File: src/rtl/spi_master_multi_if.sv
// CPU device-bus bundle for spi_master_multi.
// The bus master (CPU side) drives the access strobe, direction, index and
// write data; the peripheral returns registered read data.
interface spi_master_multi_if #(
    parameter int DATA_W = 8
);
    logic              i_en;
    logic              i_wr;
    logic [3:0]        i_addr;
    logic [DATA_W-1:0] i_data;
    logic [DATA_W-1:0] o_data;

    modport master (
        output i_en,
        output i_wr,
        output i_addr,
        output i_data,
        input  o_data
    );

    modport slave (
        input  i_en,
        input  i_wr,
        input  i_addr,
        input  i_data,
        output o_data
    );
endinterface

File: src/rtl/spi_master_multi.sv
// Memory-mapped SPI master with NUM_SS active-low selects, run-time CPOL/CPHA,
// bit order and SCLK divider, receive-valid/overrun flags and a level irq.
//
// state    | meaning
// ---------+------------------------------------------------------------
// ST_IDLE  | no frame; SCLK parked at CPOL, DATA_OUT write starts a frame
// ST_SHIFT | dividing i_clk, toggling SCLK, shifting MOSI / sampling MISO
// ST_DONE  | one cycle: publish received frame, update rx_valid/overrun
module spi_master_multi #(
    parameter int DATA_W = 8,
    parameter int NUM_SS = 4,
    parameter int DIV_W  = 8
) (
    input  logic              i_clk,
    input  logic              i_rst_n,
    spi_master_multi_if.slave bus,
    output logic              o_SCLK,
    output logic              o_MOSI,
    input  logic              i_MISO,
    output logic [NUM_SS-1:0] o_SS_n,
    output logic              o_irq
);

    localparam int TOG_W = $clog2(2 * DATA_W) + 1;
    localparam logic [TOG_W-1:0] TOG_LAST  = TOG_W'(2 * DATA_W);
    localparam logic [TOG_W-1:0] TOG_THREE = TOG_W'(3);

    localparam logic [3:0] A_STATUS = 4'd0;
    localparam logic [3:0] A_DOUT   = 4'd1;
    localparam logic [3:0] A_DIN    = 4'd2;
    localparam logic [3:0] A_CTRL   = 4'd3;
    localparam logic [3:0] A_CLKDIV = 4'd4;
    localparam logic [3:0] A_SSSEL  = 4'd5;

    typedef enum logic [1:0] {
        ST_IDLE  = 2'd0,
        ST_SHIFT = 2'd1,
        ST_DONE  = 2'd2
    } state_t;

    state_t              state_q;
    logic [4:0]          ctrl_q,   ctrl_d;     // {irq_en, lsb_first, ss_en, cpol, cpha}
    logic [DIV_W-1:0]    clkdiv_q, clkdiv_d;
    logic [DATA_W-1:0]   ss_sel_q, ss_sel_d;
    logic [NUM_SS-1:0]   ss_n_q,   ss_n_d;
    logic [DATA_W-1:0]   rdata_q,  rdata_d;
    logic [DATA_W-1:0]   dout_q;
    logic [DATA_W-1:0]   din_q;
    logic [DATA_W-1:0]   tx_sh_q;
    logic [DATA_W-1:0]   rx_sh_q;
    logic [DIV_W-1:0]    cnt_q;
    logic [TOG_W-1:0]    tog_q;
    logic [TOG_W-1:0]    tog_nx;
    logic                sclk_q;
    logic                mosi_q;
    logic                rx_valid_q;
    logic                overrun_q;

    logic busy, wr_en, rd_en, start, rd_din, lead, shift_now, sample_now;

    assign busy   = (state_q != ST_IDLE);
    assign wr_en  = bus.i_en &  bus.i_wr;
    assign rd_en  = bus.i_en & ~bus.i_wr;
    assign start  = wr_en && (bus.i_addr == A_DOUT) && !busy;
    assign rd_din = rd_en && (bus.i_addr == A_DIN);

    // Toggle bookkeeping: odd toggle numbers are leading edges.
    assign tog_nx     = tog_q + 1'b1;
    assign lead       = tog_nx[0];
    assign shift_now  = ctrl_q[0] ? (lead && (tog_nx >= TOG_THREE))
                                  : (!lead && (tog_nx <= TOG_LAST - TOG_THREE + 1'b1));
    assign sample_now = ctrl_q[0] ? !lead : lead;

    // Next values of the config registers, slave selects and read data.
    always_comb begin
        ctrl_d   = ctrl_q;
        clkdiv_d = clkdiv_q;
        ss_sel_d = ss_sel_q;
        ss_n_d   = '1;
        rdata_d  = '0;
        if (wr_en && bus.i_addr == A_CTRL) begin
            // Mode and bit order are frozen during a frame; ss_en and irq_en are not.
            if (busy) ctrl_d = {bus.i_data[4], ctrl_q[3], bus.i_data[2], ctrl_q[1:0]};
            else      ctrl_d = bus.i_data[4:0];
        end
        if (wr_en && bus.i_addr == A_CLKDIV && !busy) clkdiv_d = bus.i_data[DIV_W-1:0];
        if (wr_en && bus.i_addr == A_SSSEL)           ss_sel_d = bus.i_data;
        for (int k = 0; k < NUM_SS; k++) begin
            if (ctrl_d[2] && ss_sel_d == DATA_W'(k)) ss_n_d[k] = 1'b0;
        end
        case (bus.i_addr)
            A_STATUS: rdata_d = {{(DATA_W-3){1'b0}}, overrun_q, rx_valid_q, busy};
            A_DOUT:   rdata_d = dout_q;
            A_DIN:    rdata_d = din_q;
            A_CTRL:   rdata_d = DATA_W'(ctrl_q);
            A_CLKDIV: rdata_d = DATA_W'(clkdiv_q);
            A_SSSEL:  rdata_d = ss_sel_q;
            default:  rdata_d = '0;
        endcase
    end

    // Register file, frame FSM and SPI pin registers.
    always_ff @(posedge i_clk or negedge i_rst_n) begin
        if (!i_rst_n) begin
            state_q    <= ST_IDLE;
            ctrl_q     <= '0;
            clkdiv_q   <= '1;
            ss_sel_q   <= '0;
            ss_n_q     <= '1;
            rdata_q    <= '0;
            dout_q     <= '0;
            din_q      <= '0;
            tx_sh_q    <= '0;
            rx_sh_q    <= '0;
            cnt_q      <= '0;
            tog_q      <= '0;
            sclk_q     <= 1'b0;
            mosi_q     <= 1'b0;
            rx_valid_q <= 1'b0;
            overrun_q  <= 1'b0;
        end else begin
            ctrl_q   <= ctrl_d;
            clkdiv_q <= clkdiv_d;
            ss_sel_q <= ss_sel_d;
            ss_n_q   <= ss_n_d;
            if (rd_en) rdata_q <= rdata_d;
            if (rd_din) begin
                rx_valid_q <= 1'b0;
                overrun_q  <= 1'b0;
            end
            case (state_q)
                ST_IDLE: begin
                    sclk_q <= ctrl_d[1];
                    if (start) begin
                        dout_q  <= bus.i_data;
                        tx_sh_q <= bus.i_data;
                        mosi_q  <= ctrl_q[3] ? bus.i_data[0] : bus.i_data[DATA_W-1];
                        cnt_q   <= '0;
                        tog_q   <= '0;
                        state_q <= ST_SHIFT;
                    end
                end
                ST_SHIFT: begin
                    if (cnt_q == clkdiv_q) begin
                        cnt_q  <= '0;
                        sclk_q <= ~sclk_q;
                        tog_q  <= tog_nx;
                        if (shift_now) begin
                            if (ctrl_q[3]) begin
                                tx_sh_q <= tx_sh_q >> 1;
                                mosi_q  <= tx_sh_q[1];
                            end else begin
                                tx_sh_q <= tx_sh_q << 1;
                                mosi_q  <= tx_sh_q[DATA_W-2];
                            end
                        end
                        if (sample_now) begin
                            if (ctrl_q[3]) rx_sh_q <= {i_MISO, rx_sh_q[DATA_W-1:1]};
                            else           rx_sh_q <= {rx_sh_q[DATA_W-2:0], i_MISO};
                        end
                        if (tog_nx == TOG_LAST) state_q <= ST_DONE;
                    end else begin
                        cnt_q <= cnt_q + 1'b1;
                    end
                end
                ST_DONE: begin
                    din_q      <= rx_sh_q;
                    rx_valid_q <= 1'b1;
                    // A DATA_IN read in this cycle consumes the old frame, so no overrun.
                    overrun_q  <= rd_din ? 1'b0 : rx_valid_q;
                    state_q    <= ST_IDLE;
                end
                default: state_q <= ST_IDLE;
            endcase
        end
    end

    assign bus.o_data = rdata_q;
    assign o_SCLK     = sclk_q;
    assign o_MOSI     = mosi_q;
    assign o_SS_n     = ss_n_q;
    assign o_irq      = rx_valid_q & ctrl_q[4];

endmodule

File: src/flat_wrapper.sv
// flat-port wrapper written by rule: the top's interface ports become plain ports
module spi_master_multi_flat 
#(
    parameter int DATA_W = 8,
    parameter int NUM_SS = 4,
    parameter int DIV_W  = 8
)
  (i_clk, i_rst_n, o_SCLK, o_MOSI, i_MISO, o_SS_n, o_irq, bus_i_en, bus_i_wr, bus_i_addr, bus_i_data, bus_o_data);
  spi_master_multi_if #(.DATA_W(DATA_W)) bus_i ();
  input  logic i_clk;
  input  logic i_rst_n;
  output logic o_SCLK;
  output logic o_MOSI;
  input  logic i_MISO;
  output logic [NUM_SS-1:0] o_SS_n;
  output logic o_irq;
  input wire logic [$bits(bus_i.i_en)-1:0] bus_i_en;
  input wire logic [$bits(bus_i.i_wr)-1:0] bus_i_wr;
  input wire logic [$bits(bus_i.i_addr)-1:0] bus_i_addr;
  input wire logic [$bits(bus_i.i_data)-1:0] bus_i_data;
  output wire logic [$bits(bus_i.o_data)-1:0] bus_o_data;
  assign bus_i.i_en = bus_i_en;
  assign bus_i.i_wr = bus_i_wr;
  assign bus_i.i_addr = bus_i_addr;
  assign bus_i.i_data = bus_i_data;
  assign bus_o_data = bus_i.o_data;
  spi_master_multi #(.DATA_W(DATA_W), .NUM_SS(NUM_SS), .DIV_W(DIV_W)) u_core (.i_clk(i_clk), .i_rst_n(i_rst_n), .bus(bus_i), .o_SCLK(o_SCLK), .o_MOSI(o_MOSI), .i_MISO(i_MISO), .o_SS_n(o_SS_n), .o_irq(o_irq));
endmodule
File: config.mk
export PLATFORM = asap7
export DESIGN_NAME = spi_master_multi_flat
export DESIGN_NICKNAME = d
export VERILOG_FILES = /design/src/rtl/spi_master_multi_if.sv /design/src/rtl/spi_master_multi.sv /design/src/flat_wrapper.sv
export SDC_FILE = /design/constraint.sdc
export NUM_CORES = 1
export LEC_CHECK = 0
export BUFFER_PORTS_ARGS = -buffer_cell BUFx2_ASAP7_75t_R
export CORE_MARGIN = 1
export CORE_UTILIZATION = 28
export CORNER = TC
export CTS_CLUSTER_DIAMETER = 25
export DETAILED_ROUTE_END_ITERATION = 12
export HOLD_SLACK_MARGIN = 6.0
export REMOVE_ABC_BUFFERS = 1
export SYNTH_ARGS = -nofsm -noshare
export SYNTH_HDL_FRONTEND = slang
export SYNTH_SLANG_ARGS = --single-unit
File: constraint.sdc
# times in ps, capacitances in fF
create_clock -name i_clk -period 790 [get_ports i_clk]
set_input_delay 39.5 -clock i_clk [delete_from_list [all_inputs] [get_ports i_clk]]
set_output_delay 39.5 -clock i_clk [all_outputs]
set_load 2 [all_outputs]
==> results of run 1 <==
-- power by group through the flow --
stage	Clock (mW)	Combinational [mW]	Sequential, mW
after global placement	0	0.112	0.167
after floorplan	0	0.0951	0.162
after global routing	0.0896	0.120	0.166
after CTS	0.0861	0.115	0.164
final	0.0852	0.115	0.164
after detailed placement	0	0.113	0.167
-- how the worst min path moves through the flow --
| stage | cells after the start | endpoint | slack, ps |
|---|---|---|---|
| after floorplan | 0 | u_core.clkdiv_q[0] | 13 |
| after global placement | 1 | u_core.bus.o_data[7] | 58 |
| after detailed placement | 1 | u_core.bus.o_data[6] | 59 |
| after CTS | 2 | u_core.clkdiv_q[0] | 7 |
| after global routing | 4 | u_core.rx_sh_q[7] | 9 |
| final | 4 | u_core.rx_sh_q[7] | 10 |
-- layer usage --
layer	routed length, um	share of wire [%]	vias to the layer above
M7	0	0	-
M6	0	0	0
M5	27	1.9	0
M4	120	8.3	31
M3	718	50	251
M2	580	40	2740
M1	-	-	1680
-- per-stage QoR --
step,utilization [%],hold WS (ps),worst slack (ps),instances,area (sq um)
floorplan,-,12.83,400.9,504,68.37
global placement,31.80,58.25,369.8,648,73.99
detailed placement,31.80,58.72,359.6,648,73.99
CTS,32.93,6.692,364.3,674,76.63
global route,32.96,9.123,348.0,675,76.71
finish,32.96,10.10,360.8,675,76.71
-- worst reg2reg max path, delay by kind of cell (launching register included) --
family                 cells  stage delay [ps]
AND/OR/NAND/NOR            4              214
flip-flops                 1              112
AO/OA/AOI/OAI              1               46
buffers and inverters      1               40
-- final cells by class --
type,instances,area (sq um)
Sequential cell,84,31.84
Clock buffer,14,1.750
Fill cell,1041,156.0
Inverter,34,1.560
Multi-Input combinational cell,302,31.29
Tie cell,84,3.674
Tap cell,112,3.266
Timing Repair Buffer,43,3.164
Clock inverter,2,0.1604
-- kinds of logic (layout without fill, tap and decap cells) --
group           Yosys count  count (layout)
simple gates            148             148
compound gates          143             143
flops                    84              84
buf+inv                  59              93
xor+xnor                 11              11
other cells               1              84
-- flip-flops by register name (all words and copies together) (netlist names) --
| name | count |
|---|---|
| u_core.cnt_q | 8 |
| u_core.tog_q | 5 |
| u_core.tx_sh_q | 8 |
| u_core.o_SS_n | 4 |
| u_core.o_SCLK | 1 |
| u_core.din_q | 8 |
| u_core.state_q | 2 |
| u_core.ss_sel_q | 8 |
| u_core.dout_q | 8 |
| u_core.bus.o_data | 8 |
| u_core.clkdiv_q | 8 |
| u_core.overrun_q | 1 |
| u_core.ctrl_q | 5 |
| u_core.rx_valid_q | 1 |
| u_core.rx_sh_q | 8 |
| u_core.o_MOSI | 1 |
-- layout by cell type, fill, tap and decap left out, drive strengths merged, types with 2 or more instances in the layout --
master / instances
AND3: 14
OA222: 6
BUF: 57
OR2: 6
DFFASRHQN: 84
AND2: 12
AND4: 9
XNOR2: 10
OR3: 20
AO221: 2
TIEHI: 84
OAI22: 4
OR4: 7
OA21: 55
NAND2: 63
AOI211: 5
AOI21: 17
OAI21: 11
OA211: 17
AO21: 24
INV: 36
NOR2: 15
-- timing repair --
action                                  CTS  global route
endpoints found under the hold margin    43             2
hold buffers                             10             1
endpoints found under the setup margin    0             0
==> metrics.md, run 1 <==
| Metric | Value |
|---|---|
| Status | `completed` |
| Simple-gate portion of the synthesized area | `20.04%` |
| Area share of the largest cell type after synthesis | `47.57%` |
| Worst IR drop on VDD | `0.9708 mV` |
| Setup TNS | `0 ps` |
| Die ar. | `304.9 sq um` |
| Share of layout cells above drive strength 1 | `30.20%` |
| Ranking of synthesized cells by area | `DFFASRHQNx1, OA21x2, NAND2x1, AO21x1, AOI21x1` |
| Initial drt markers | `92` |
| CTS tree | `built` |
| Root buffer cell | `BUFx4` |
| Worst reg2reg startpoint | `u_core.state_q[0]` |
| CP Launch Point | `u_core.state_q[0]` |
| Power Internal | `237.9 uW` |
| Ys async rst share | `100.0%` |
| Ports | `32` |
| Adder-cell share of the synthesized area | `0%` |
| MaxCap Viol Count | `0` |
| Resized Gates After CTS | `0` |
| Comb power frac | `31.5%` |
| Startpoint types | `register` |
| Site Rows | `56` |
| Crit path max fanout | `18` |
| Actual slew at the worst max-slew pin | `185.7 ps` |
| Core area | `232.7 sq um` |
| Die Ht | `17.46 um` |
| Final number of setup-violating endpoints | `0` |
| FMAX | `2.330 GHz` |
| Required @ worst endpoint | `837 ps` |
| Via density | `6.966` |
| WL final | `1447 um` |
| M3 usage | `11.57%` |
| R2r setup slk | `361 ps` |
| Reg2Reg Depth | `6` |
| Min-Delay Startpoint | `i_MISO` |
| Max transition margin | `41.98%` |
| DP Wirelength | `1060 um` |
| Tot GR Track Use | `5.815%` |
| Clk pin slew, worst setup/hold paths | `26 ps` |
| GPL Wtd Cong | `0.5492` |
| Area grow syn2layout | `14.59%` |
| Horiz. Die Dim | `17.46 um` |
| Synth area leader | `DFFASRHQNx1` |
| CP endpoint | `u_core.o_MOSI` |
| Power density over cell area | `4743 nW/um^2` |
| Setup Buffers After CTS | `0` |
| Drt drc | `0` |
| Max-slew violations | `0` |
| H-tree depth | `3` |
| #FFs+latches synth | `84` |
| Mapped cell area | `66.94 sq um` |
| Sequential power share | `45.1%` |
| Sw Ratio | `34.59%` |
| Drt pass-1 iters | `3` |
| Count leader, synth | `DFFASRHQNx1` |
| Static leakage | `50.99 nW` |
| Sw Pwr | `125.8 uW` |
| Total number of vias | `4,702` |
| Power Total | `363.8 uW` |
| CP Depth | `6` |
| R2R Path End | `u_core.o_MOSI` |
| GRT M4 Usage | `1.442%` |
| Largest stage delay, worst path | `112 ps` |
| Number of port buffers | `31` |
| N_diodes | `0` |
| Period utilisation layout | `54.33%` |
| RSZ-0062 raised after global routing | `false` |
| Global-route wire length before repair | `2234 um` |
| Nets | `575` |
| Setup Skew | `3.858 ps` |
| Post-Synthesis Cells | `446` |
| Slowest CP cell | `DFFASRHQNx1` |
| Total CTS buffers | `9` |
| Compound-Gate Fraction of Synth Area | `23.94%` |
| Worst path cell trace | `INVx2, AND2x2, OA211x2, OR4x1, OR3x1, NAND2x1` |
| Antenna viol nets, final | `0` |
| GRT busiest layer | `M2` |
| Vias in the first global route | `4,167` |
| Clk pwr share | `23.4%` |
| GRT overflow | `0` |
| Buf/Inv on CP | `1` |
| Clk Latency, worst-skew pair | `65 ps` |
| Final hold vios | `0` |
| Sequential-to-total area share from yosys stat | `47.57%` |
| Synth unique cells | `35` |
| Worst path top cell family by delay | `simple AND/OR/NAND/NOR gates` |
| Syn avg cell area | `0.1501 sq um` |
| TritonCTS Sinks | `84` |
| Crit path kind | `reg2reg` |
| Main flop type after synthesis | `DFFASRHQNx1` |
| XOR/XNOR share of the synthesized area | `2.766%` |
| Initial Util | `28.77%` |
| Setup crit end kind | `register` |
| Yosys Warn Count | `1` |
| Global-route track usage on M2 | `14.06%` |
| Largest net degree at the start of global routing | `51` |
| Post-synth top cells | `DFFASRHQNx1, NAND2x1, OA21x2, INVx1, AO21x1` |
| Largest family of logic cells by synthesized area | `compound AO/OA/AOI/OAI gates` |
| Data arrival, critical path | `476 ps` |
| Hold crit path type | `in2reg` |
| Post-layout min period | `429.2 ps` |
| Routed WL per cell | `2.144 um` |
| Clock buffer depth | `2` |
(Power assumes the default switching activity.)
==> run 2: changes to the inputs <==
==> constraint.sdc (replaced) <==
# times in ps, capacitances in fF
create_clock -name i_clk -period 359 [get_ports i_clk]
set_input_delay 17.95 -clock i_clk [delete_from_list [all_inputs] [get_ports i_clk]]
set_output_delay 17.95 -clock i_clk [all_outputs]
set_load 2 [all_outputs]
==> run 2 against run 1 <==
Against the previous run:
- sequential cell count unchanged
- sequential power up 120%
- first-iteration DRC count up 58%
- power up 120%
- core utilization up 0.81 points
- die area unchanged
- final area up 2.5%
- global-route usage up 0.36 points
- maximum frequency up 29%
==> metrics.md, run 2 (synthesized netlist as in run 1, its figures left out) <==
| Metric | Value |
|---|---|
| Site Rows | `56` |
| Crit path max fanout | `8` |
| Antenna viol nets, final | `0` |
| Final number of setup-violating endpoints | `0` |
| Startpoint types | `register` |
| Final WS setup | `26.84 ps` |
| Setup Skew | `4.483 ps` |
| Status | `completed` |
| Worst IR drop on VDD | `2.933 mV` |
| Final Instance Area | `78.59 sq um` |
| Initial Util | `28.77%` |
| Area grow syn2layout | `17.40%` |
| CP Launch Point | `u_core.cnt_q[4]` |
| Share of layout cells above drive strength 1 | `33.28%` |
| Required @ worst endpoint | `408 ps` |
| FF+latch area | `31.84 sq um` |
| Horiz. Die Dim | `17.46 um` |
| CTS tree | `built` |
| GPL Wtd Cong | `0.5500` |
| Vias in the first global route | `4,297` |
| N_diodes | `0` |
| MaxCap Viol Count | `0` |
| Final hold vios | `0` |
| Routed WL per cell | `2.130 um` |
| Data arrival, critical path | `381 ps` |
| Die ar. | `304.9 sq um` |
| Worst hold slack | `7.816 ps` |
| H-tree depth | `3` |
| Crit path kind | `reg2reg` |
| Post-DP Area | `74.87 sq um` |
| Period utilisation layout | `92.52%` |
| WL final | `1493 um` |
| TritonCTS Sinks | `84` |
| Core area | `232.7 sq um` |
| Area occupied by multi-input gates | `31.29 sq um` |
| Worst reg2reg startpoint | `u_core.cnt_q[4]` |
| Die Ht | `17.46 um` |
| Setup crit end kind | `register` |
| Most frequent cells in the layout | `DFFASRHQNx1, TIEHIx1, NAND2x1` |
| Hold crit path type | `in2async` |
| Max-slew violations | `0` |
| Global-route wire length before repair | `2342 um` |
| Slowest CP cell | `DFFASRHQNx1` |
| Largest net degree at the start of global routing | `40` |
| Drt drc | `0` |
| Clock buffer depth | `2` |
| Power Total | `798.4 uW` |
| GRT overflow | `0` |
| Clk Latency, worst-skew pair | `66 ps` |
| Ports | `32` |
| FMAX | `3.011 GHz` |
| Post-layout min period | `332.2 ps` |
| Drt pass-1 iters | `4` |
| Worst path cell trace | `XNOR2x1, AND4x2, AOI21x1, OR4x1, BUFx3, NAND2x1, OA21x2` |
| Initial drt markers | `145` |
| Largest stage delay, worst path | `80 ps` |
| Worst path top cell family by delay | `simple AND/OR/NAND/NOR gates` |
| Static leakage | `53.38 nW` |
| Number of port buffers | `31` |
| Pre-CTS setup slack | `31.29 ps` |
| Power density over cell area | `10,160 nW/um^2` |
| Total number of vias | `4,709` |
| Root buffer cell | `BUFx4` |
| Clk pin slew, worst setup/hold paths | `26 ps` |
| Nets | `601` |
| RSZ-0062 raised after global routing | `false` |
| Tot GR Track Use | `6.178%` |
| Buf/Inv on CP | `1` |
| Actual slew at the worst max-slew pin | `185.6 ps` |
| Max transition margin | `42.00%` |
| Fill cells | `1,109` |
| Total CTS buffers | `9` |
| Via density | `6.718` |
| DP Wirelength | `1075 um` |
[run 2: per-stage QoR]
| stage | setup TNS (ps) | utilization, % | cells |
|---|---|---|---|
| after floorplan | -155.0 | - | 504 |
| after global placement | 0 | 32.17 | 658 |
| after detailed placement | 0 | 32.17 | 658 |
| after CTS | 0 | 33.74 | 700 |
| after global routing | 0 | 33.77 | 701 |
| final | 0 | 33.77 | 701 |
[run 2: what timing repair did]
item | CTS | global route
resized for setup | 0 | 0
setup buffers | 0 | 0
hold endpoints to repair | 82 | 1
hold buffers | 26 | 1
[run 2: layout make-up]
type,count,share of cell area [%]
inverter,34,1.985
timing repair buffer,69,6.623
tie,84,4.675
clock buffer,13,1.929
clock inverter,3,0.2968
tap,112,4.156
sequential,84,40.52
multi-input combinational,302,39.81
[run 2: final timing paths]
check / cells past startpoint / to / slack, ps
min in group i_clk: 3 / u_core.bus.o_data[0] / 9
setup reg to reg: 7 / u_core.tx_sh_q[3] / 27
hold / removal: 4 / u_core.clkdiv_q[0] / 8
max in group asynchronous: 5 / u_core.tx_sh_q[7] / 235
setup / recovery: 7 / u_core.tx_sh_q[3] / 27
hold reg to reg: 1 / u_core.bus.o_data[5] / 58
[run 2: power by group]
group	leakage [nW]	internal, mW	switching (mW)
Sequential	14.8	0.296	0.0569
Combinational	36.5	0.141	0.128
Clock	2.11	0.0793	0.0969
[run 2: worst register-to-register path, stage by stage, from the launching register on]
cell and delay, ps:
DFFASRHQNx1 80, XNOR2x1 32, AND4x2 47, AOI21x1 29, OR4x1 52, BUFx3 35, NAND2x1 18, OA21x2 25
[run 2: metal layers]
metal	part of all wire, %	track usage, %	vias up	wire length, um
M7	0	0	-	0
M6	0	0	0	0
M5	2.1	1.465	0	31
M4	9.0	1.854	35	134
M3	51	12.53	246	765
M2	38	14.30	2695	561
M1	-	-	1733	-
